This run uses the IHP SG13G2 PDK with a modified .lib file. The gates' delay, capacitance and power values were changed, so the results differ from those of the original IHP SG13G2. The other PDK files (.lef, .gds, wire RC) are unchanged.

==> config.mk <==
export PLATFORM = ihp-sg13g2
export DESIGN_NAME = uart_rx
export DESIGN_NICKNAME = d
export VERILOG_FILES = /design/src/rtl/uart_rx_pkg.sv /design/src/rtl/uart_rx_baud_tick.sv /design/src/rtl/uart_rx.sv
export SDC_FILE = /design/constraint.sdc
export NUM_CORES = 1
export LEC_CHECK = 0
export ABC_AREA = 1
export BUFFER_PORTS_ARGS = -buffer_cell sg13g2_buf_4
export CAP_MARGIN = 25
export CORE_AREA = 18 18 93 96
export CTS_BUF_LIST = sg13g2_buf_4
export DETAILED_ROUTE_END_ITERATION = 8
export DIE_AREA = 0 0 111 114
export LIB_FILES = /design/modified/sg13g2_stdcell_typ_1p20V_25C.lib
export PLACE_DENSITY = 0.86
export RECOVER_POWER = 50
export REMOVE_ABC_BUFFERS = 1
export SYNTH_ARGS = -nofsm -noshare
export SYNTH_HDL_FRONTEND = slang
export SYNTH_SLANG_ARGS = --single-unit
==> constraint.sdc <==
create_clock -name clk -period 2.25 [get_ports clk]
set_input_delay 0.225 -clock clk [delete_from_list [all_inputs] [get_ports clk]]
set_output_delay 0.225 -clock clk [all_outputs]
set_load 0.005 [all_outputs]
==> src/rtl/uart_rx_pkg.sv <==
// Shared definitions for the UART receiver: state encoding, oversampling
// constants and the baud divider function (also intended for uart_tx).
package uart_rx_pkg;

    typedef enum logic [2:0] {
        S_IDLE  = 3'd0,
        S_START = 3'd1,
        S_DATA  = 3'd2,
        S_STOP  = 3'd3,
        S_BREAK = 3'd4
    } rx_state_e;

    localparam int         OVERSAMPLE_FIXED = 16;

    // Oversample tick indices: three votes around mid-bit, then end of bit.
    localparam logic [3:0] TICK_SAMPLE0 = 4'd7;
    localparam logic [3:0] TICK_SAMPLE1 = 4'd8;
    localparam logic [3:0] TICK_VOTE    = 4'd9;
    localparam logic [3:0] TICK_LAST    = 4'd15;

    // Rounded clocks-per-oversample-tick.
    function automatic int uart_div(input int clk_hz, input int baud, input int os);
        return (clk_hz + (baud * os) / 2) / (baud * os);
    endfunction

endpackage

==> src/rtl/uart_rx_baud_tick.sv <==
// Oversample tick prescaler: counts 0..DIV-1, one-clk tick at DIV-1.
// A synchronous clear realigns the phase to a detected start edge.
module uart_rx_baud_tick #(
    parameter int DIV = 68
) (
    input  logic clk,
    input  logic rst_n,
    input  logic clr_i,
    output logic tick_o
);

    localparam int W = (DIV < 2) ? 1 : $clog2(DIV);
    localparam logic [W-1:0] LAST = W'(DIV - 1);

    logic [W-1:0] cnt_q;
    logic [W-1:0] cnt_d;

    // Next count: wrap at the terminal value or restart on clear.
    always_comb begin
        cnt_d = cnt_q + W'(1);
        if (clr_i || (cnt_q == LAST)) begin
            cnt_d = '0;
        end
    end

    // Prescaler register.
    always_ff @(posedge clk or negedge rst_n) begin
        if (!rst_n) begin
            cnt_q <= '0;
        end else begin
            cnt_q <= cnt_d;
        end
    end

    assign tick_o = (cnt_q == LAST) && !clr_i;

endmodule

==> src/rtl/uart_rx.sv <==
// 8N1 UART receiver with 16x oversampling, 3-sample majority vote and a
// one-entry valid/ready output register.
//
// state   | meaning
// IDLE    | line idle, waiting for a low level on rx_s
// START   | start bit; a high vote means a glitch, return to IDLE
// DATA    | eight data bits, LSB first, shifted in at the vote tick
// STOP    | stop bit vote: deliver byte, flag overrun, or frame error
// BREAK   | stop bit was low; wait for the line to return high
module uart_rx
    import uart_rx_pkg::*;
#(
    parameter int CLK_HZ     = 125_000_000,
    parameter int BAUD       = 115200,
    parameter int OVERSAMPLE = 16
) (
    input  logic       clk,
    input  logic       rst_n,
    input  logic       rx,
    output logic [7:0] data,
    output logic       valid,
    input  logic       ready,
    output logic       busy,
    output logic       frame_err,
    output logic       overrun
);

    localparam int DIV = uart_div(CLK_HZ, BAUD, OVERSAMPLE);

    if (DIV < 2) begin : g_div_chk
        $error("uart_rx: clock too slow for baud rate, divider below 2");
    end
    if (OVERSAMPLE != OVERSAMPLE_FIXED) begin : g_os_chk
        $error("uart_rx: only 16x oversampling is supported");
    end

    rx_state_e  state_q, state_d;
    logic       rx_meta_q, rx_s_q;
    logic [3:0] tick_cnt_q, tick_cnt_d;
    logic [2:0] bit_cnt_q, bit_cnt_d;
    logic [7:0] shift_q, shift_d;
    logic [1:0] samp_q, samp_d;
    logic [7:0] data_q, data_d;
    logic       valid_q, valid_d;
    logic       busy_q, busy_d;
    logic       frame_err_q, frame_err_d;
    logic       overrun_q, overrun_d;
    logic       tick;
    logic       maj;
    logic       at_vote;
    logic       at_end;

    // Two-flop synchronizer for the asynchronous serial line; idles high.
    always_ff @(posedge clk or negedge rst_n) begin
        if (!rst_n) begin
            rx_meta_q <= 1'b1;
            rx_s_q    <= 1'b1;
        end else begin
            rx_meta_q <= rx;
            rx_s_q    <= rx_meta_q;
        end
    end

    // Prescaler held at zero while idle so bit timing starts at the edge.
    uart_rx_baud_tick #(.DIV(DIV)) u_tick (
        .clk    (clk),
        .rst_n  (rst_n),
        .clr_i  (state_q == S_IDLE),
        .tick_o (tick)
    );

    // Majority of the two stored samples and the live sample at the vote tick.
    always_comb begin
        maj     = (samp_q[0] & samp_q[1]) | (samp_q[0] & rx_s_q) | (samp_q[1] & rx_s_q);
        at_vote = tick && (tick_cnt_q == TICK_VOTE);
        at_end  = tick && (tick_cnt_q == TICK_LAST);
    end

    // Next-state and output logic.
    always_comb begin
        state_d     = state_q;
        tick_cnt_d  = tick_cnt_q;
        bit_cnt_d   = bit_cnt_q;
        shift_d     = shift_q;
        samp_d      = samp_q;
        data_d      = data_q;
        valid_d     = valid_q & ~ready;
        frame_err_d = 1'b0;
        overrun_d   = 1'b0;

        if (tick) begin
            tick_cnt_d = tick_cnt_q + 4'd1;
            if (tick_cnt_q == TICK_SAMPLE0) samp_d[0] = rx_s_q;
            if (tick_cnt_q == TICK_SAMPLE1) samp_d[1] = rx_s_q;
        end

        case (state_q)
            S_IDLE: begin
                tick_cnt_d = 4'd0;
                bit_cnt_d  = 3'd0;
                if (!rx_s_q) state_d = S_START;
            end
            S_START: begin
                if (at_vote && maj) begin
                    state_d = S_IDLE;
                end else if (at_end) begin
                    state_d   = S_DATA;
                    bit_cnt_d = 3'd0;
                end
            end
            S_DATA: begin
                if (at_vote) shift_d = {maj, shift_q[7:1]};
                if (at_end) begin
                    if (bit_cnt_q == 3'd7) state_d = S_STOP;
                    else                   bit_cnt_d = bit_cnt_q + 3'd1;
                end
            end
            S_STOP: begin
                // Resolve at mid stop bit so a following start edge is not missed.
                if (at_vote) begin
                    if (maj) begin
                        if (!valid_q || ready) begin
                            data_d  = shift_q;
                            valid_d = 1'b1;
                        end else begin
                            overrun_d = 1'b1;
                        end
                        state_d = S_IDLE;
                    end else begin
                        frame_err_d = 1'b1;
                        state_d     = S_BREAK;
                    end
                end
            end
            S_BREAK: begin
                if (rx_s_q) state_d = S_IDLE;
            end
            default: state_d = S_IDLE;
        endcase

        busy_d = (state_d != S_IDLE);
    end

    // State and output registers.
    always_ff @(posedge clk or negedge rst_n) begin
        if (!rst_n) begin
            state_q     <= S_IDLE;
            tick_cnt_q  <= 4'd0;
            bit_cnt_q   <= 3'd0;
            shift_q     <= 8'd0;
            samp_q      <= 2'd0;
            data_q      <= 8'd0;
            valid_q     <= 1'b0;
            busy_q      <= 1'b0;
            frame_err_q <= 1'b0;
            overrun_q   <= 1'b0;
        end else begin
            state_q     <= state_d;
            tick_cnt_q  <= tick_cnt_d;
            bit_cnt_q   <= bit_cnt_d;
            shift_q     <= shift_d;
            samp_q      <= samp_d;
            data_q      <= data_d;
            valid_q     <= valid_d;
            busy_q      <= busy_d;
            frame_err_q <= frame_err_d;
            overrun_q   <= overrun_d;
        end
    end

    assign data      = data_q;
    assign valid     = valid_q;
    assign busy      = busy_q;
    assign frame_err = frame_err_q;
    assign overrun   = overrun_q;

endmodule

==> ihp-sg13g2_excerpts/config.mk <==
# Excerpt of ihp-sg13g2/config.mk
# A value set with ?= is a default, which the design's own settings replace.
export DONT_USE_CELLS += \
sg13g2_lgcp_1 \
sg13g2_sighold \
sg13g2_slgcp_1 \
sg13g2_dfrbp_2
export IO_PLACER_V ?= Metal2
export IO_PLACER_H ?= Metal3
export CORE_MARGIN ?= 17.5
export PLACE_DENSITY ?= 0.65
export MIN_ROUTING_LAYER    ?= Metal2
export MAX_ROUTING_LAYER    ?= Metal5
==> ihp-sg13g2_excerpts/tech.lef <==
# Excerpt of ihp-sg13g2/lef/sg13g2_tech.lef
LAYER Metal2
  TYPE ROUTING ;
  DIRECTION VERTICAL ;
  PITCH 0.48 ;
  WIDTH 0.20 ;
END Metal2
LAYER Metal3
  TYPE ROUTING ;
  DIRECTION HORIZONTAL ;
  PITCH 0.42 ;
  WIDTH 0.20 ;
END Metal3
LAYER Metal4
  TYPE ROUTING ;
  DIRECTION VERTICAL ;
  PITCH 0.48 ;
  WIDTH 0.20 ;
END Metal4
LAYER Metal5
  TYPE ROUTING ;
  DIRECTION HORIZONTAL ;
  PITCH 0.42 ;
  WIDTH 0.20 ;
END Metal5
# Excerpt of ihp-sg13g2/lef/sg13g2_stdcell.lef
SITE CoreSite
  CLASS CORE ;
  SIZE 0.48 BY 3.78 ;
END CoreSite
==> ihp-sg13g2_excerpts/setRC.tcl <==
# Excerpt of ihp-sg13g2/setRC.tcl
# kohm/um and pF/um, for estimates until the routed wires are extracted.
set_layer_rc -layer Metal2 -resistance 2.53519E-03 -capacitance 1.69121E-04
set_layer_rc -layer Metal3 -resistance 1.54329E-03 -capacitance 1.82832E-04
set_layer_rc -layer Metal4 -resistance 6.31424E-04 -capacitance 1.66454E-04
set_layer_rc -layer Metal5 -resistance 6.84051E-04 -capacitance 8.57431E-05
set_wire_rc -signal -resistance 2.07259E-03 -capacitance 1.73072E-04
set_wire_rc -clock -resistance 2.48603E-03 -capacitance 1.44812E-04
==> ihp-sg13g2_excerpts/modified/cells.lib <==
/* modified .lib (not the original values) */
/* An excerpt, not the whole library; the values are the modified ones that the flow read. It holds,
   for a selection of cell families, the type with the most total area after synthesis of the first
   run. Some cells of the worst setup path after layout of the first run are included. Delay tables
   are given for some arcs of that path, cut to the rows and columns near its slews and loads.
   Further tables are examples, with their first few index points only. Other cells, attributes and
   tables are omitted. */
/* /design/modified/sg13g2_stdcell_typ_1p20V_25C.lib (modified) */
library (sg13g2_stdcell_typ_1p20V_25C) {
  delay_model : table_lookup;
  capacitive_load_unit (1,pf);
  leakage_power_unit : "1pW";
  time_unit : "1ns";
  voltage_unit : "1V";
  input_threshold_pct_fall : 50;
  input_threshold_pct_rise : 50;
  nom_voltage : 1.2;
  output_threshold_pct_fall : 50;
  output_threshold_pct_rise : 50;
  slew_lower_threshold_pct_fall : 20;
  slew_lower_threshold_pct_rise : 20;
  slew_upper_threshold_pct_fall : 80;
  slew_upper_threshold_pct_rise : 80;
  power_lut_template (POWER_7x7ds1) {
    variable_1 : input_transition_time;
    variable_2 : total_output_net_capacitance;
  }
  lu_table_template (TIMING_DELAY_7x7ds1) {
    variable_1 : input_net_transition;
    variable_2 : total_output_net_capacitance;
  }
  power_lut_template (passive_POWER_7x1ds1) {
    variable_1 : input_transition_time;
  }
  cell (sg13g2_a21oi_1) {
    area : 9.072;
    cell_leakage_power : 61.8176;
    pin (Y) {
      direction : "output";
      function : "!((A1*A2)+B1)";
      timing () {
        related_pin : "A1";
        timing_sense : negative_unate;
        timing_type : combinational;
        cell_rise (TIMING_DELAY_7x7ds1) {
          index_1 ("0.0186, 0.0966");
          index_2 ("0.001, 0.0234, 0.039");
          values ( \
            "0.050663, 0.192999, 0.290235", \
            "0.0784596, 0.228055, 0.325749" \
          );
        }
      }
    }
    pin (A1) {
      direction : "input";
      capacitance : 0.00334545;
    }
    pin (A2) {
      direction : "input";
      capacitance : 0.00338493;
    }
    pin (B1) {
      direction : "input";
      capacitance : 0.0031949;
    }
  }
  cell (sg13g2_and3_1) {
    area : 12.7008;
    cell_leakage_power : 87.9972;
    pin (X) {
      direction : "output";
      function : "(A*B*C)";
      timing () {
        related_pin : "A";
        timing_sense : positive_unate;
        timing_type : combinational;
        cell_rise (TIMING_DELAY_7x7ds1) {
          index_1 ("0.0186, 0.0966, 0.174");
          index_2 ("0.001, 0.0234, 0.039");
          values ( \
            "0.106082, 0.195299, 0.247176", \
            "0.143606, 0.233425, 0.285641", \
            "0.170922, 0.262552, 0.314794" \
          );
        }
      }
    }
    pin (A) {
      direction : "input";
      capacitance : 0.00248501;
    }
    pin (B) {
      direction : "input";
      capacitance : 0.00246412;
    }
    pin (C) {
      direction : "input";
      capacitance : 0.00247203;
    }
  }
  cell (sg13g2_buf_1) {
    area : 7.2576;
    pin (X) {
      direction : "output";
      function : "A";
      timing () {
        related_pin : "A";
        timing_sense : positive_unate;
        timing_type : combinational;
        cell_fall (TIMING_DELAY_7x7ds1) {
          index_1 ("0.3294, 0.6408, 1.263");
          index_2 ("0.0234, 0.039");
          values ( \
            "0.192643, 0.227256", \
            "0.234899, 0.269547", \
            "0.289978, 0.325885" \
          );
        }
      }
    }
    pin (A) {
      direction : "input";
      capacitance : 0.00278397;
    }
  }
  cell (sg13g2_buf_16) {
    area : 45.36;
    cell_leakage_power : 1288.41;
    pin (X) {
      direction : "output";
      function : "A";
    }
    pin (A) {
      direction : "input";
      capacitance : 0.0209714;
    }
  }
  cell (sg13g2_dfrbpq_1) {
    area : 48.9888;
    cell_leakage_power : 377.782;
    pin (Q) {
      direction : "output";
      function : "IQ";
      timing () {
        related_pin : "CLK";
        timing_sense : non_unate;
        timing_type : rising_edge;
        cell_fall (TIMING_DELAY_7x7ds1) {
          index_1 ("0.0186, 0.0966");
          index_2 ("0.001, 0.0234, 0.039");
          values ( \
            "0.121885, 0.165203, 0.192547", \
            "0.151596, 0.195014, 0.222466" \
          );
        }
      }
    }
    pin (CLK) {
      direction : "input";
      capacitance : 0.00351749;
      internal_power () {
        rise_power (passive_POWER_7x1ds1) {
          index_1 ("0.0186, 0.0966");
          values ( \
            "0.0141399, 0.0136454" \
          );
        }
      }
    }
    pin (D) {
      direction : "input";
      capacitance : 0.00180292;
    }
    pin (RESET_B) {
      direction : "input";
      capacitance : 0.00646006;
    }
    ff (IQ,IQN) {
      clear : "RESET_B'";
      clocked_on : "CLK";
      next_state : "D";
    }
  }
  cell (sg13g2_inv_1) {
    area : 5.4432;
    cell_leakage_power : 56.7029;
    pin (Y) {
      direction : "output";
      function : "!(A)";
      timing () {
        related_pin : "A";
        timing_sense : negative_unate;
        timing_type : combinational;
        cell_rise (TIMING_DELAY_7x7ds1) {
          index_1 ("0.0186, 0.0966, 0.174");
          index_2 ("0.001, 0.0234, 0.039");
          values ( \
            "0.0222099, 0.0916887, 0.138388", \
            "0.0430201, 0.137569, 0.186129", \
            "0.053416, 0.173912, 0.228136" \
          );
        }
      }
    }
    pin (A) {
      direction : "input";
      capacitance : 0.00283878;
    }
  }
  cell (sg13g2_mux2_1) {
    area : 18.144;
    cell_leakage_power : 229.095;
    pin (X) {
      direction : "output";
      function : "(!S*A0)+(S*A1)";
      timing () {
        related_pin : "A0";
        timing_sense : positive_unate;
        timing_type : combinational;
        cell_rise (TIMING_DELAY_7x7ds1) {
          index_1 ("0.0186, 0.0966");
          index_2 ("0.001, 0.0234, 0.039");
          values ( \
            "0.0940926, 0.1782, 0.231068", \
            "0.136389, 0.220893, 0.273875" \
          );
        }
      }
    }
    pin (A0) {
      direction : "input";
      capacitance : 0.0035591;
    }
    pin (A1) {
      direction : "input";
      capacitance : 0.0036923;
    }
    pin (S) {
      direction : "input";
      capacitance : 0.0064644;
    }
  }
  cell (sg13g2_nand2_1) {
    area : 7.2576;
    cell_leakage_power : 38.9979;
    pin (Y) {
      direction : "output";
      function : "!(A*B)";
      internal_power () {
        related_pin : "B";
        rise_power (POWER_7x7ds1) {
          index_1 ("0.0186, 0.0966");
          index_2 ("0.001, 0.0234, 0.039");
          values ( \
            "0.00159206, 0.00171248, 0.00169234", \
            "0.00146756, 0.00160138, 0.00160562" \
          );
        }
      }
    }
    pin (A) {
      direction : "input";
      capacitance : 0.00256848;
    }
    pin (B) {
      direction : "input";
      capacitance : 0.00265053;
    }
  }
  cell (sg13g2_nand3_1) {
    area : 9.072;
    pin (Y) {
      direction : "output";
      function : "!(A*B*C)";
      timing () {
        related_pin : "B";
        timing_sense : negative_unate;
        timing_type : combinational;
        cell_fall (TIMING_DELAY_7x7ds1) {
          index_1 ("0.0186, 0.0966");
          index_2 ("0.001, 0.0234");
          values ( \
            "0.0591794, 0.209394", \
            "0.088024, 0.247602" \
          );
        }
      }
      timing () {
        related_pin : "C";
        timing_sense : negative_unate;
        timing_type : combinational;
        cell_fall (TIMING_DELAY_7x7ds1) {
          index_1 ("0.0966, 0.174");
          index_2 ("0.0234, 0.039");
          values ( \
            "0.248377, 0.352082", \
            "0.277703, 0.382775" \
          );
        }
      }
    }
    pin (A) {
      direction : "input";
      capacitance : 0.002563;
    }
    pin (B) {
      direction : "input";
      capacitance : 0.00267845;
    }
    pin (C) {
      direction : "input";
      capacitance : 0.00265146;
    }
  }
  cell (sg13g2_nor2_1) {
    area : 7.2576;
    cell_leakage_power : 46.4372;
    pin (Y) {
      direction : "output";
      function : "!(A+B)";
      timing () {
        related_pin : "A";
        timing_sense : negative_unate;
        timing_type : combinational;
        cell_rise (TIMING_DELAY_7x7ds1) {
          index_1 ("0.0186, 0.0966, 0.174");
          index_2 ("0.001, 0.0234, 0.039");
          values ( \
            "0.0515959, 0.212688, 0.323116", \
            "0.080701, 0.250969, 0.361769", \
            "0.0965156, 0.284371, 0.396584" \
          );
        }
      }
    }
    pin (A) {
      direction : "input";
      capacitance : 0.00370963;
    }
    pin (B) {
      direction : "input";
      capacitance : 0.00356125;
    }
  }
  cell (sg13g2_o21ai_1) {
    area : 9.072;
    cell_leakage_power : 97.5128;
    pin (Y) {
      direction : "output";
      function : "!((A1+A2)*B1)";
      timing () {
        related_pin : "A2";
        timing_sense : negative_unate;
        timing_type : combinational;
        cell_rise (TIMING_DELAY_7x7ds1) {
          index_1 ("0.0186, 0.0966, 0.174");
          index_2 ("0.001, 0.0234");
          values ( \
            "0.0660867, 0.244491", \
            "0.0993241, 0.284751", \
            "0.122652, 0.324078" \
          );
        }
      }
      internal_power () {
        related_pin : "B1";
        rise_power (POWER_7x7ds1) {
          index_1 ("0.0186, 0.0966, 0.174");
          index_2 ("0.001, 0.0234");
          values ( \
            "0.00136365, 0.00177718", \
            "0.00124016, 0.00158713", \
            "0.00135955, 0.00147065" \
          );
        }
      }
    }
    pin (A1) {
      direction : "input";
      capacitance : 0.003911;
    }
    pin (A2) {
      direction : "input";
      capacitance : 0.0038751;
    }
    pin (B1) {
      direction : "input";
      capacitance : 0.00372317;
    }
  }
  cell (sg13g2_xor2_1) {
    area : 14.5152;
    cell_leakage_power : 192.21;
    pin (X) {
      direction : "output";
      function : "(A^B)";
      timing () {
        related_pin : "A";
        timing_sense : non_unate;
        timing_type : combinational;
        cell_rise (TIMING_DELAY_7x7ds1) {
          index_1 ("0.0186, 0.0966, 0.174");
          index_2 ("0.001, 0.0234");
          values ( \
            "0.0522663, 0.169694", \
            "0.0777322, 0.199153", \
            "0.0933165, 0.223951" \
          );
        }
      }
    }
    pin (A) {
      direction : "input";
      capacitance : 0.00649216;
    }
    pin (B) {
      direction : "input";
      capacitance : 0.00580324;
    }
  }
}
The following results are with the modified .lib, not the original.
Word level (Yosys, flattened, before mapping)
Index checks and enable logic that the tools add are counted.
Widths: inputs -> output; s select.
{"block": "totals", "output_inout_bits": 12, "mem_bits_rw": 0, "n_memories": 0, "regBits": 41, "rom_bits": 0, "wordCells": 83, "latchBits": 0}
{"block": "classes", "magnitude_cmp": 0, "bitwise": 7, "n_reduce_logical": 17, "muxes": 28, "n_div": 0, "n_eq_ne": 14, "addsub": 3, "n_mul": 0, "shift": 0}
{"operator": "$mux 3", "n": 12}
{"operator": "$pmux 3 s5", "n": 1}
{"operator": "$eq 4x4->1 const B", "n": 3}
{"operator": "$mux 1", "n": 11}
{"operator": "$pmux 3 s3", "n": 1}
{"operator": "$mux 4", "n": 2}
{"operator": "$ne 2x2->1 const B", "n": 4}
{"operator": "$add 7x1->7 const B", "n": 1}
{"operator": "$eq 7x7->1 const B", "n": 1}
{"operator": "$mux 7", "n": 1}
{"operator": "$eq 3x2->1 const B", "n": 2}
{"operator": "$eq 3x3->1 const B", "n": 2}
{"operator": "$reduce_and 2->1", "n": 3}
{"operator": "$reduce_bool 3->1", "n": 2}
{"operator": "$reduce_and 5->1", "n": 1}
{"operator": "$add 4x1->4 const B", "n": 1}
{"operator": "$and 1x1->1", "n": 4}
{"operator": "$eq 4x3->1 const B", "n": 1}
{"operator": "$logic_and 1x1->1", "n": 4}
{"operator": "$reduce_and 4->1", "n": 1}
{"operator": "$add 3x1->3 const B", "n": 1}
{"operator": "$eq 3x1->1 const B", "n": 1}
{"operator": "$logic_not 3->1", "n": 1}
{"operator": "$logic_not 1->1", "n": 2}
{"operator": "other kinds (4)", "n": 6}

Logic depth before layout (Yosys ltp)
Gate-level depths: netlist of the first run.
{"block": "logic_depth", "depth_word": 8, "mapped_depth": 11}

By module
A second synthesis of the first run with hierarchy kept.
{"block": "hier_totals", "hier_cells": 204, "hier_area_um2": 3369.3}
{"mod": "uart_rx", "n_inst": 1, "cells_each": 169, "seq_area_each_um2": 1665.6, "area_each_um2": 2770.6}
{"mod": "uart_rx_baud_tick", "n_inst": 1, "cells_each": 35, "seq_area_each_um2": 342.9, "area_each_um2": 598.8}

Least setup slack after synthesis of the first run
No wires, ideal clock.
{"block": "synth_path", "kind": "reg-to-reg", "from": "register u_tick.cnt_q[0]", "to": "register data_q[7] (netlist: data[7])", "synth_period_minus_slack_ns": 1.090, "setup_ns": 0.103, "t_arrival_ns": 0.987, "slack_ns": 1.160, "path_stages_with_launch": 11, "required_time_ns": 2.147, "cell_sequence": "dfrbpq_1 nand2_2 inv_2 nand2_2 nor2_2 nand3_1 inv_2 nand3_1 buf_4 buf_16 o21ai_1"}
{"block": "synth_via", "elab_chain_cells": 4}
{"element": "start: declaration", "line": "uart_rx_baud_tick.sv:15", "source": "logic [W-1:0] cnt_q;"}
{"element": "start signal: assignment", "line": "uart_rx_baud_tick.sv:31", "source": "cnt_q <= cnt_d;"}
{"element": "$eq 7x7->1", "line": "uart_rx_baud_tick.sv:35", "source": "assign tick_o = (cnt_q == LAST) && !clr_i;"}
{"element": "$logic_and 1x1->1", "line": "uart_rx_baud_tick.sv:35"}
{"element": "$logic_and 1x1->1", "line": "uart_rx.sv:75", "source": "at_vote = tick && (tick_cnt_q == TICK_VOTE);"}
{"element": "$reduce_and 4->1 (no line)"}
{"element": "end signal: assignment", "line": "uart_rx.sv:163", "source": "data_q <= data_d;"}
{"element": "end: declaration", "line": "uart_rx.sv:43", "source": "logic [7:0] data_q, data_d;"}
Every way passes these cells.
A chain may end at the register's enable or synchronous reset.

Worst setup path in the final report of the first run
{"block": "layout_path", "from": "register state_q[2]", "to": "register shift_q[1]"}
{"block": "layout_via", "elab_chain_cells": 5, "elab_cells_between_ends": 6}
{"element": "start: declaration", "line": "uart_rx.sv:37", "source": "rx_state_e state_q, state_d;"}
{"element": "start signal: assignment", "line": "uart_rx.sv:158", "source": "state_q <= state_d;"}
{"element": "$logic_not 3->1", "line": "uart_rx.sv:68", "source": ".clr_i (state_q == S_IDLE),"}
{"element": "$logic_not 1->1", "line": "uart_rx_baud_tick.sv:35"}
{"element": "$logic_and 1x1->1", "line": "uart_rx_baud_tick.sv:35"}
{"element": "$logic_and 1x1->1", "line": "uart_rx.sv:75"}
{"element": "$reduce_and 2->1 (no line) *"}
{"element": "end signal: assignment", "line": "uart_rx.sv:161", "source": "shift_q <= shift_d;"}
{"element": "end: declaration", "line": "uart_rx.sv:41", "source": "logic [7:0] shift_q, shift_d;"}
Mark *: on every way between the ends. The rest lies on a longest branch, timed or not.

Use of the excerpt's cells after synthesis of the first run
{"cell_type": "dfrbpq_1", "n": 41, "area_um2": 2008.5}
{"cell_type": "nand2_1", "n": 41, "area_um2": 297.6}
{"cell_type": "o21ai_1", "n": 23, "area_um2": 208.7}
{"cell_type": "inv_1", "n": 36, "area_um2": 196.0}
{"cell_type": "nand3_1", "n": 20, "area_um2": 181.4}
{"cell_type": "nor2_1", "n": 13, "area_um2": 94.3}
{"cell_type": "a21oi_1", "n": 5, "area_um2": 45.4}
{"cell_type": "buf_16", "n": 1, "area_um2": 45.4}
{"cell_type": "xor2_1", "n": 2, "area_um2": 29.0}
{"cell_type": "mux2_1", "n": 1, "area_um2": 18.1}
{"cell_type": "and3_1", "n": 1, "area_um2": 12.7}
{"cell_type": "buf_1", "n": 1, "area_um2": 7.3}
{"cell_type": "other types (11)", "n": 30, "area_um2": 297.6}
{"cell_type": "total", "n": 215, "area_um2": 3441.9}

Slew, load and delay along the final worst setup path of the first run
With extracted wires. A load is pins plus wire; the timer also models wire resistance, so a delay can differ from the table's value at that load.
{"block": "layout_launch", "kind": "reg-to-reg", "launch_clk_at_ns": 0.2315}
{"cell_type": "dfrbpq_1", "pins": "CLK->Q", "edge_in_out": "rise->fall", "wire_delay_in_ns": 0.0000, "input_transition_ns": 0.0478, "load_cap_pF": 0.0185, "arc_delay_ns": 0.1668}
{"cell_type": "inv_1", "pins": "A->Y", "edge_in_out": "fall->rise", "wire_delay_in_ns": 0.0002, "input_transition_ns": 0.0511, "load_cap_pF": 0.0139, "arc_delay_ns": 0.0769}
{"cell_type": "nand3_1", "pins": "B->Y", "edge_in_out": "rise->fall", "wire_delay_in_ns": 0.0001, "input_transition_ns": 0.0734, "load_cap_pF": 0.0086, "arc_delay_ns": 0.1325}
{"cell_type": "inv_1", "pins": "A->Y", "edge_in_out": "fall->rise", "wire_delay_in_ns": 0.0001, "input_transition_ns": 0.1057, "load_cap_pF": 0.0278, "arc_delay_ns": 0.1555}
{"cell_type": "nand3_1", "pins": "C->Y", "edge_in_out": "rise->fall", "wire_delay_in_ns": 0.0002, "input_transition_ns": 0.1358, "load_cap_pF": 0.0372, "arc_delay_ns": 0.3549}
{"cell_type": "buf_1", "pins": "A->X", "edge_in_out": "fall->fall", "wire_delay_in_ns": 0.0006, "input_transition_ns": 0.3572, "load_cap_pF": 0.0325, "arc_delay_ns": 0.2164}
{"cell_type": "o21ai_1", "pins": "A2->Y", "edge_in_out": "fall->rise", "wire_delay_in_ns": 0.0003, "input_transition_ns": 0.1081, "load_cap_pF": 0.0033, "arc_delay_ns": 0.1218}
{"block": "layout_capture", "t_arrival_ns": 1.4579, "required_time_ns": 2.3732, "slack_ns": 0.9153}

The following results are with the modified .lib, not the original.
==> results by group, run 1 <==
Run status
  • Status: finished, final reports clean

STA
  • Fin crit share: 0.593
  • Min cycle time layout: around 1.3 ns
  • Max frequency: 749 MHz
  • Worst-Margin Slew: 0.357 ns
  • Final Worst Setup Slack: 0.915 ns
  • Rel. slew slack: 0.858
  • Slew Limit Fails: 0
  • Final worst clock skew: around 0.0043 ns
  • Setup Viol. Count Final: 0
  • Final hold viol count: 0
  • Max-fanout violation count: 0
  • Unrepaired setup endpoints after global routing: no
  • Setup TNS: 0 ns

Synthesis
  • Yosys Warn Count: 1
  • Cell Area, Synth: 0.00344 sq mm
  • Seq cells post-synth: 41
  • Main combinational cell family by area after synthesis: simple AND/OR/NAND/NOR gates
  • Cell count after synthesis: 215
  • Syn Area/Cell: 16.0 sq um
  • Cell variety after synth: 23
  • Xor and xnor area share after synthesis: 0.00843
  • Post-synthesis compound-gate area fraction: 0.0812
  • Seq/Total Area, Yosys: 0.584
  • Simple-gate area share of the yosys netlist: 0.236
  • Mux cell area share after synthesis: 0.00527

Placement
  • Input/output buffers: 15
  • Pre-CTS WS: between 0.9 and 1 ns
  • Cell area after placement: 0.00365 sq mm
  • HPWL after DPL: 3510 um
  • Final GP Congestion: 0.454

Power and ir drop
  • Peak VDD IR: between 0.003 and 0.004 V
  • Pwr dens: 465 mW/mm^2
  • Net Sw Frac: 0.156
  • Internal: around 1.5 mW
  • P_sw: ~0.28 mW
  • Clock power share: 0.176
  • Combinational share of power: 0.061
  • Pleak: approximately 90 nW
  • Seq pwr share: 0.763

Final layout
  • Share of cells above drive strength 1: 0.104
  • Final Cell Area: 0.00382 sq mm
  • N_diodes: 0
  • Commonest non-fill, non-tap cells in the layout: inv_1, nand2_1, dfrbpq_1
  • NumNets Final: 250
  • Area growth syn-to-layout: 10.9%
  • Most common cell after layout, fill and taps aside: inv_1
  • Fillers: 274

Worst setup path
  • CP arrival: 1.46 ns
  • Req. time, crit path: 2.37 ns
  • Worst reg-to-reg path cell count: 6
  • Crit. End Element: flip-flop
  • Startpoint types: flip-flop
  • R2R Path Start: state_q[2]
  • Crit path from: state_q[2]
  • Crit path max fanout: 8
  • Setup Crit Path Kind: flip-flop to flip-flop

Floorplan
  • Die area: 0.0127 sq mm
  • Die H: 114 um
  • Die width: 111 um
  • # Taps: 0
  • Core Region: between 0.005 and 0.006 sq mm
  • Num ports: 16
  • Num rows: 20
  • Initial Utilization: 0.612

CTS
  • Clk root buf: buf_4
  • Clock Path Buffers: 2
  • Later-pin clock latency in the skew report: 0.23 ns
  • Reg clk slew, reported paths: 0.05 ns
  • CTS tree: done
  • Clock Sink Count: 41
  • H-tree levels: 3
  • Post-CTS Setup Bufs: 0
  • Total CTS buffers: 9
  • Hold-fix buffers at CTS: 0
  • Cts repair resizes: 0

Hold path
  • HP Class: flip-flop to flip-flop
  • Worst Min Path Start: rx_meta_q
  • Hold Path Stages: 0

Route
  • First-pass DRT Iterations: 4
  • Drt first-iter violations: ~100
  • DRT Wirelength: around 4600 um
  • Post-route ant nets: 0
  • Wire per inst: 18.3 um
  • Via count: 1388
  • Wl on Metal2: between 2000 and 3000 um
  • Drc violations: 0
  • Routed vias/inst: 5.53
  • Metal4 wire len: between 70 and 80 um
  • DR WL Metal3: 2000 um

Job
  • Max capacitance violation total: 0

Global route
  • First-pass GRT wire length: 7680 um
  • Vias in the first global route: 1374
  • Grt ovf: 0
  • GRT Util Overall: 0.0554
  • Initial antenna violation count: 0
  • Pin count of the biggest net entering global routing: 9
## worst max-delay path, cell delays in order, from the launching register on
cell and delay, ns:
dfrbpq_1 0.17, inv_1 0.08, nand3_1 0.13, inv_1 0.16, nand3_1 0.35, buf_1 0.22, o21ai_1 0.12
## cell type report
cell class	count	area, sq um	area share
Inverter	39	218	0.0570
Clock buffer	9	131	0.0342
Clock inverter	7	38.1	0.00998
Sequential cell	41	2010	0.526
Timing Repair Buffer	24	283	0.0741
Multi-Input combinational cell	131	1140	0.298
## stage by stage
| step | power, mW | utilization | hold slack [ns] | std cells |
|---|---|---|---|---|
| after detailed placement | 1.48 | 0.649 | 0.149 | 235 |
| after global placement | 1.48 | 0.649 | 0.148 | 235 |
| after CTS | 1.78 | 0.679 | 0.0976 | 251 |
| final | 1.77 | 0.679 | 0.158 | 251 |
| after global routing | 1.83 | 0.679 | 0.165 | 251 |
| after floorplan | 1.44 | - | 0.145 | 211 |
## kinds of logic (layout without fill, tap and decap cells)
logic type	after synthesis	in the layout
buf+inv	43	79
compound gates	30	30
flops	41	41
xor+xnor	2	2
mux	1	1
simple gates	98	98
## final timing paths
check / to / slack [ns]
hold / removal: rx_s_q / 0.16
max in group asynchronous: data[1] / 1.42
setup reg to reg: shift_q[1] / 0.92
min in group asynchronous: tick_cnt_q[1] / 0.50
hold reg to reg: rx_s_q / 0.16
setup / recovery: shift_q[1] / 0.92
## Yosys cell counts
cell,count,area (sq um)
nand2b_1,7,63.5
nor2b_1,3,27.2
nor2_1,13,94.3
inv_1,36,196
o21ai_1,23,209
nand2_2,5,54.4
and3_1,1,12.7
buf_2,1,9.07
buf_1,1,7.26
nor3_1,3,27.2
nor2_2,3,32.7
nand3_1,20,181
buf_16,1,45.4
buf_4,1,14.5
nor2b_2,1,12.7
a21o_1,2,25.4
dfrbpq_1,41,2010
inv_2,3,21.8
mux2_1,1,18.1
a21oi_1,5,45.4
nand2_1,41,298
xor2_1,2,29.0
and2_1,1,9.07
## flip-flops by register name, summed over array words and instances, names as in the netlist
register / count
data: 8
u_tick.cnt_q: 7
frame_err: 1
rx_s_q: 1
busy: 1
samp_q: 2
shift_q: 8
state_q: 3
valid: 1
tick_cnt_q: 4
bit_cnt_q: 3
overrun: 1
rx_meta_q: 1
## power by group through the flow
stage	sequential (mW)	clock, mW	combinational (mW)
after detailed placement	1.37	0	0.109
after floorplan	1.37	0	0.0762
after global routing	1.36	0.350	0.127
after global placement	1.37	0	0.105
final	1.35	0.312	0.109
after CTS	1.35	0.320	0.110
## layer usage
layer	track usage	vias to the layer above	share of wire
Metal1	-	773	-
Metal2	0.150	598	0.55
Metal3	0.0822	17	0.43
Metal4	0	0	0.016
Metal5	0	-	0
Note: power is estimated with default switching activity, not from simulation.
==> inputs of run 2 (changes only) <==
--- a/config.mk
+++ b/config.mk
@@ -5,15 +5,15 @@
 export SDC_FILE = /design/constraint.sdc
 export NUM_CORES = 1
 export LEC_CHECK = 0
-export ABC_AREA = 1
+export ABC_AREA = 0
 export BUFFER_PORTS_ARGS = -buffer_cell sg13g2_buf_4
 export CAP_MARGIN = 25
-export CORE_AREA = 18 18 93 96
+export CORE_AREA = 18 18 95 98
 export CTS_BUF_LIST = sg13g2_buf_4
 export DETAILED_ROUTE_END_ITERATION = 8
-export DIE_AREA = 0 0 111 114
+export DIE_AREA = 0 0 113 116
 export LIB_FILES = /design/modified/sg13g2_stdcell_typ_1p20V_25C.lib
-export PLACE_DENSITY = 0.86
+export PLACE_DENSITY = 0.8
 export RECOVER_POWER = 50
 export REMOVE_ABC_BUFFERS = 1
 export SYNTH_ARGS = -nofsm -noshare
==> constraint.sdc (replaced) <==
create_clock -name clk -period 1.25 [get_ports clk]
set_input_delay 0.125 -clock clk [delete_from_list [all_inputs] [get_ports clk]]
set_output_delay 0.125 -clock clk [all_outputs]
set_load 0.005 [all_outputs]
The following results are with the modified .lib, not the original.
==> run 2 against run 1 <==
Compared with the run above: the flow now finishes with violations (negative setup slack); total power rose by 89%; critical path type unchanged; design area rose by 6.8%; synthesized cell count fell by 24%; die area grew 3.6%; sequential share of layout area shrank 3.3 points; highest routed layer unchanged; clock-buffer cell count is the same; setup slack got worse by 1.2 ns; flip-flop and latch count unchanged; critical endpoint is now busy; routed wire length rose by 14%; combinational power rose to 2.7 times the previous value; non-clock buffer count rose by 39.
==> results by group, run 2 <==
Global route
  • Metal3 global-route usage: 0.0876
  • Initial antenna violation count: 0
  • Grt ovf: 0
  • Pin count of the biggest net entering global routing: 9
  • Grt Metal2 use: 0.159
  • First-pass GRT wire length: 8880 um
  • Metal4 usage: 0
  • GRT Util Overall: 0.0598
  • Most Used Layer, Global Route: Metal2
  • Vias in the first global route: 1476

Synthesis
  • Cell variety after synth: 28
  • Cell count after synthesis: 164
  • Synth area leader: dfrbpq_1
  • Yosys Warn Count: 1
  • Commonest cells in the netlist: dfrbpq_1, nor2_1, mux2_1, nand2_1, a21oi_1
  • Yosys top cell area share: 0.603
  • Seq cells post-synth: 41
  • Top_reg_cell synth: dfrbpq_1
  • Cell with the most instances after synthesis: dfrbpq_1
  • Cell Area, Synth: 0.00333 sq mm
  • Syn Area/Cell: 20.3 sq um
  • Seq/Total Area, Yosys: 0.603
  • Synth area leaders: dfrbpq_1, mux2_1, nor2_1

STA
  • Max-fanout violation count: 0
  • Slew Limit Fails: 0
  • Fin crit share: 1.21
  • Min cycle time layout: 1.51 ns
  • Max frequency: 663 MHz
  • Setup Viol. Count Final: 24
  • Final Worst Setup Slack: -0.259 ns
  • Rel. slew slack: 0.884
  • Unrepaired setup endpoints after global routing: yes
  • Final hold viol count: 0
  • Final worst clock skew: 0.00876 ns
  • Worst-Margin Slew: 0.290 ns

Power and ir drop
  • Pleak: 93.7 nW
  • Pwr dens: slightly above 800 mW/mm^2
  • Peak VDD IR: 0.0166 V
  • Final Power: roughly 3.4 mW

Floorplan
  • Die area: 0.0131 sq mm
  • Initial Utilization: 0.578
  • Num ports: 16
  • # Taps: 0
  • Die width: 113 um
  • Core Region: 0.00577 sq mm
  • Num rows: 20
  • Die H: 116 um

Final layout
  • N_diodes: 0
  • Area growth syn-to-layout: 22.4%
  • NumNets Final: 235
  • Share of cells above drive strength 1: 0.195
  • Final Cell Area: just over 0.004 sq mm
  • Commonest non-fill, non-tap cells in the layout: dfrbpq_1, buf_1, buf_4

Route
  • Routed vias/inst: 6.03
  • DR WL Metal3: 2190 um
  • Drt first-iter violations: between 50 and 60
  • First-pass DRT Iterations: 4
  • Wire per inst: 22.2 um
  • Drc violations: 0
  • Via count: about 1400
  • Wl on Metal2: 2930 um
  • Metal4 wire len: 112 um
  • DRT Wirelength: 5230 um
  • Post-route ant nets: 0

CTS
  • Reg clk slew, reported paths: 0.05 ns
  • Clock Sink Count: a little over 40
  • Clk root buf: buf_4
  • CTS tree: done
  • Total CTS buffers: 9
  • H-tree levels: 3
  • Later-pin clock latency in the skew report: between 0.2 and 0.25 ns
  • Clock Path Buffers: 2

Placement
  • Final GP Congestion: 0.454
  • Cell area after placement: 0.00378 sq mm
  • Input/output buffers: 15
  • HPWL after DPL: 3810 um
  • Pre-CTS WS: -0.248 ns

Worst setup path
  • Crit path max fanout: 6
  • CP arrival: 1.65 ns
  • Startpoint types: flip-flop
  • R2R Path Start: u_tick.cnt_q[6]
  • Worst reg-to-reg path cell count: 7
  • Worst reg2reg path endpoint: busy
  • FF-to-FF setup slack: -0.26 ns
  • Setup Crit Path Kind: flip-flop to flip-flop
  • Crit. End Element: flip-flop
  • Req. time, crit path: 1.39 ns

Hold path
  • Sink of the worst hold path: rx_s_q
  • HP Class: flip-flop to flip-flop
  • Hold Path Stages: 0
  • Worst Min Path Start: rx_meta_q

Job
  • Max capacitance violation total: 0

Run status
  • Status: finished with violations
  • Failing checks: negative setup slack
[run 2: routing by layer]
| layer | vias to the layer above | part of all wire |
|---|---|---|
| Metal1 | 734 | - |
| Metal2 | 665 | 0.56 |
| Metal3 | 23 | 0.42 |
| Metal4 | 0 | 0.021 |
| Metal5 | - | 0 |
[run 2: how the worst max path moves through the flow]
stage | startpoint | end | slack, ns | cells after the start
2_1_floorplan | u_tick.cnt_q[0] | data[0] | -0.79 | 6
3_3_place_gp | u_tick.cnt_q[2] | busy | -0.21 | 7
3_5_place_dp | u_tick.cnt_q[6] | busy | -0.25 | 7
4_1_cts | u_tick.cnt_q[2] | busy | -0.22 | 7
5_1_grt | u_tick.cnt_q[4] | busy | -0.34 | 7
6_report | u_tick.cnt_q[6] | busy | -0.26 | 7
[run 2: metrics by stage]
step	utilization	instances	hold WS, ns	setup TNS [ns]
finish	0.707	236	0.152	-3.15
global route	0.707	236	0.155	-5.39
CTS	0.704	235	0.0688	-2.81
detailed placement	0.656	211	0.147	-3.01
global placement	0.656	211	0.146	-2.54
floorplan	-	157	0.145	-13.23
[run 2: report_power, final]
part	switching (mW)	internal, mW
Clock	0.348	0.224
Sequential	0.0453	2.46
Combinational	0.156	0.134
Total	0.549	2.81
[run 2: timing repair]
| item | 4_1_cts | 5_1_grt |
|---|---|---|
| hold buffers | 1 | 0 |
| pin swaps | 10 | 6 |
| setup buffers | 9 | 4 |
| gates resized for setup | 10 | 5 |
| endpoints found under the hold margin | 1 | 0 |
| setup endpoints to repair | 24 | 30 |
| gates cloned | 0 | 0 |
[run 2: kinds of logic (layout without fill, tap and decap cells)]
group | Yosys count | after routing | synth area share
xor gates and xnor gates | 10 | 10 | 0.0435
and+or+nand+nor | 65 | 65 | 0.177
muxes | 16 | 16 | 0.0871
buffers and inverters | 14 | 86 | 0.0365
DFF | 41 | 41 | 0.603
AOI/OAI and AO/OA | 18 | 18 | 0.0533
[run 2: area by class of cell]
cell class	instances	area, sq um
flip-flops and latches	41	2010
repair buffers	63	610
fillers	259	1690
multi-input cells	109	1250
inverters	7	38.1
clock inverters	7	38.1
clock buffers	9	131
[run 2: worst max-delay path, stage by stage, from the launching register on]
cell	delay (ns)
dfrbpq_1	0.15
nor2b_2	0.15
nand3_1	0.13
or4_1	0.30
buf_4	0.12
or4_1	0.31
o21ai_1	0.08
or3_1	0.17
==> inputs of run 3 (changes only) <==
--- a/config.mk
+++ b/config.mk
@@ -8,12 +8,11 @@
 export ABC_AREA = 0
 export BUFFER_PORTS_ARGS = -buffer_cell sg13g2_buf_4
 export CAP_MARGIN = 25
-export CORE_AREA = 18 18 95 98
-export CTS_BUF_LIST = sg13g2_buf_4
+export CORE_AREA = 18 18 107 88
 export DETAILED_ROUTE_END_ITERATION = 8
-export DIE_AREA = 0 0 113 116
+export DIE_AREA = 0 0 125 106
 export LIB_FILES = /design/modified/sg13g2_stdcell_typ_1p20V_25C.lib
-export PLACE_DENSITY = 0.8
+export PLACE_DENSITY = 0.79
 export RECOVER_POWER = 50
 export REMOVE_ABC_BUFFERS = 1
 export SYNTH_ARGS = -nofsm -noshare
The following results are with the modified .lib, not the original.
==> run 3 against run 2 <==
Compared with the run above: the flow still finishes with violations (negative setup slack); flip-flop and latch count is the same; final cell count shrank 0.42%; clock power grew 11%; register-to-register slack lost 0.03 ns; non-clock buffer count shrank 1; clock skew shrank 0.0032 ns; critical path depth grew 1; total power grew 1.5%; sequential power is essentially flat; largest cell class unchanged.
==> results by group, run 3 (same netlist as run 2, synthesis figures left out) <==
Run status
  • Status: finished with violations
  • Failing checks: negative setup slack

Final layout
  • NumNets Final: 234
  • Fillers: around 270
  • Area growth syn-to-layout: 24.3%
  • N_diodes: 0
  • Non-filler cells, final: 235
  • Share of cells above drive strength 1: 0.238
  • Commonest non-fill, non-tap cells in the layout: dfrbpq_1, buf_1, buf_4
  • Most common cell after layout, fill and taps aside: dfrbpq_1

STA
  • Slew Limit Fails: 0
  • Final worst clock skew: 0.00555 ns
  • Setup Viol. Count Final: 26
  • Final hold viol count: 0
  • Setup TNS: -4.87 ns
  • Rel. slew slack: 0.888
  • Min cycle time layout: about 1.5 ns
  • Fin crit share: 1.23
  • Unrepaired setup endpoints after global routing: yes
  • Max-fanout violation count: 0
  • Max frequency: around 650 MHz
  • Final Worst Setup Slack: -0.292 ns
  • Worst-Margin Slew: between 0.2 and 0.3 ns

CTS
  • Reg clk slew, reported paths: approximately 0.050 ns
  • Clk root buf: buf_4
  • Total CTS buffers: 9
  • CTS tree: done
  • Later-pin clock latency in the skew report: 0.24 ns
  • Clock Path Buffers: 2
  • H-tree levels: 3
  • Clock Sink Count: 41

Worst setup path
  • Setup Crit Path Kind: flip-flop to flip-flop
  • Req. time, crit path: around 1.4 ns
  • Startpoint types: flip-flop
  • CP arrival: 1.68 ns
  • Crit. End Element: flip-flop
  • FF-to-FF setup slack: -0.29 ns
  • Crit path max fanout: 8

Floorplan
  • Core Region: 0.00601 sq mm
  • Die width: between 100 and 150 um
  • Die H: 106 um
  • Die area: between 0.01 and 0.015 sq mm
  • Num ports: 16
  • # Taps: 0
  • Initial Utilization: 0.555
  • Num rows: 18

Global route
  • Vias in the first global route: 1415
  • Grt ovf: 0
  • GRT Util Overall: 0.0576
  • First-pass GRT wire length: roughly 8400 um
  • Initial antenna violation count: 0
  • Pin count of the biggest net entering global routing: 9

Power and ir drop
  • Pwr dens: between 800 and 900 mW/mm^2
  • Net Sw Frac: 0.159
  • Internal: 2.87 mW
  • Peak VDD IR: ~0.0084 V
  • P_sw: 0.542 mW
  • Clock power share: 0.185
  • Pleak: 103 nW
  • Combinational share of power: 0.081
  • Seq pwr share: 0.733

Job
  • Max capacitance violation total: 0

Placement
  • HPWL after DPL: 3710 um
  • Input/output buffers: 15
  • Final GP Congestion: around 0.46
  • Dpl cells: 210

Route
  • First-pass DRT Iterations: 4
  • DRT Wirelength: 5270 um
  • Wire per inst: 22.4 um
  • Via count: approximately 1400
  • Post-route ant nets: 0
  • Drc violations: 0
  • Drt first-iter violations: a little under 100
  • Routed vias/inst: 5.92

Hold path
  • HP Class: primary input to flip-flop
==> run 3: cell count changes in the layout (fill, tap and decap cells not counted), moves of 2 or more <==
| cell | change |
|---|---|
| inv_1 | -7 |
| buf_2 | +6 |
| buf_1 | -2 |
| buf_8 | +2 |
==> run 3: cell type report <==
type / instances / area [sq um] / share of cell area
repair buffers: 62 / 633 / 0.153
flip-flops and latches: 41 / 2010 / 0.486
multi-input cells: 109 / 1260 / 0.305
clock buffers: 16 / 194 / 0.0469
inverters: 7 / 38.1 / 0.00920
==> run 3: what timing repair did <==
item                       CTS  global route
resized for setup           12            10
setup buffers                5             6
hold buffers                 1             0
hold endpoints to repair     1             0
setup endpoints to repair   26            28
pin swaps                   10            13
==> run 3: routing by layer <==
layer,GRT usage,up-vias,wire [um]
Metal5,0,-,0
Metal4,0.00148,0,274
Metal3,0.0871,45,2200
Metal2,0.151,618,2790
Metal1,-,729,-
==> run 3: path summary, 6_finish.rpt <==
kind / startpoint / end / cells after the start
worst max-delay path: u_tick.cnt_q[3] / data[6] / 8
worst min-delay path: ready / overrun / 3
worst max register to register: u_tick.cnt_q[3] / data[6] / 8
worst min register to register: rx_meta_q / rx_s_q / 0
max in group asynchronous: rst_n / data[0] / 2
min in group asynchronous: rst_n / samp_q[1] / 2
==> run 3: power by group through the flow <==
stage | Clock (mW) | Sequential (mW) | Combinational [mW]
after CTS | 0.651 | 2.50 | 0.280
after global routing | 0.704 | 2.50 | 0.310
after global placement | 0 | 2.52 | 0.257
after floorplan | 0 | 2.54 | 0.150
final | 0.633 | 2.50 | 0.278
after detailed placement | 0 | 2.52 | 0.272
==> run 3: stage by stage <==
step	util	total power [mW]	area [sq um]	setup WS (ns)	hold WS, ns
after floorplan	-	2.69	3250	-0.791	0.145
after global placement	0.628	2.78	3770	-0.202	0.147
after detailed placement	0.628	2.80	3770	-0.284	0.150
after CTS	0.675	3.43	4050	-0.314	0.146
after global routing	0.689	3.52	4140	-0.409	0.139
final	0.689	3.41	4140	-0.292	0.155
==> run 3: worst max-delay path, cell delays in order (launching register included) <==
cell	delay, ns
dfrbpq_2	0.16
nor3_2	0.12
nand3_1	0.16
or4_1	0.34
buf_1	0.11
nor3_2	0.13
nand3_1	0.12
buf_4	0.14
mux2_1	0.17
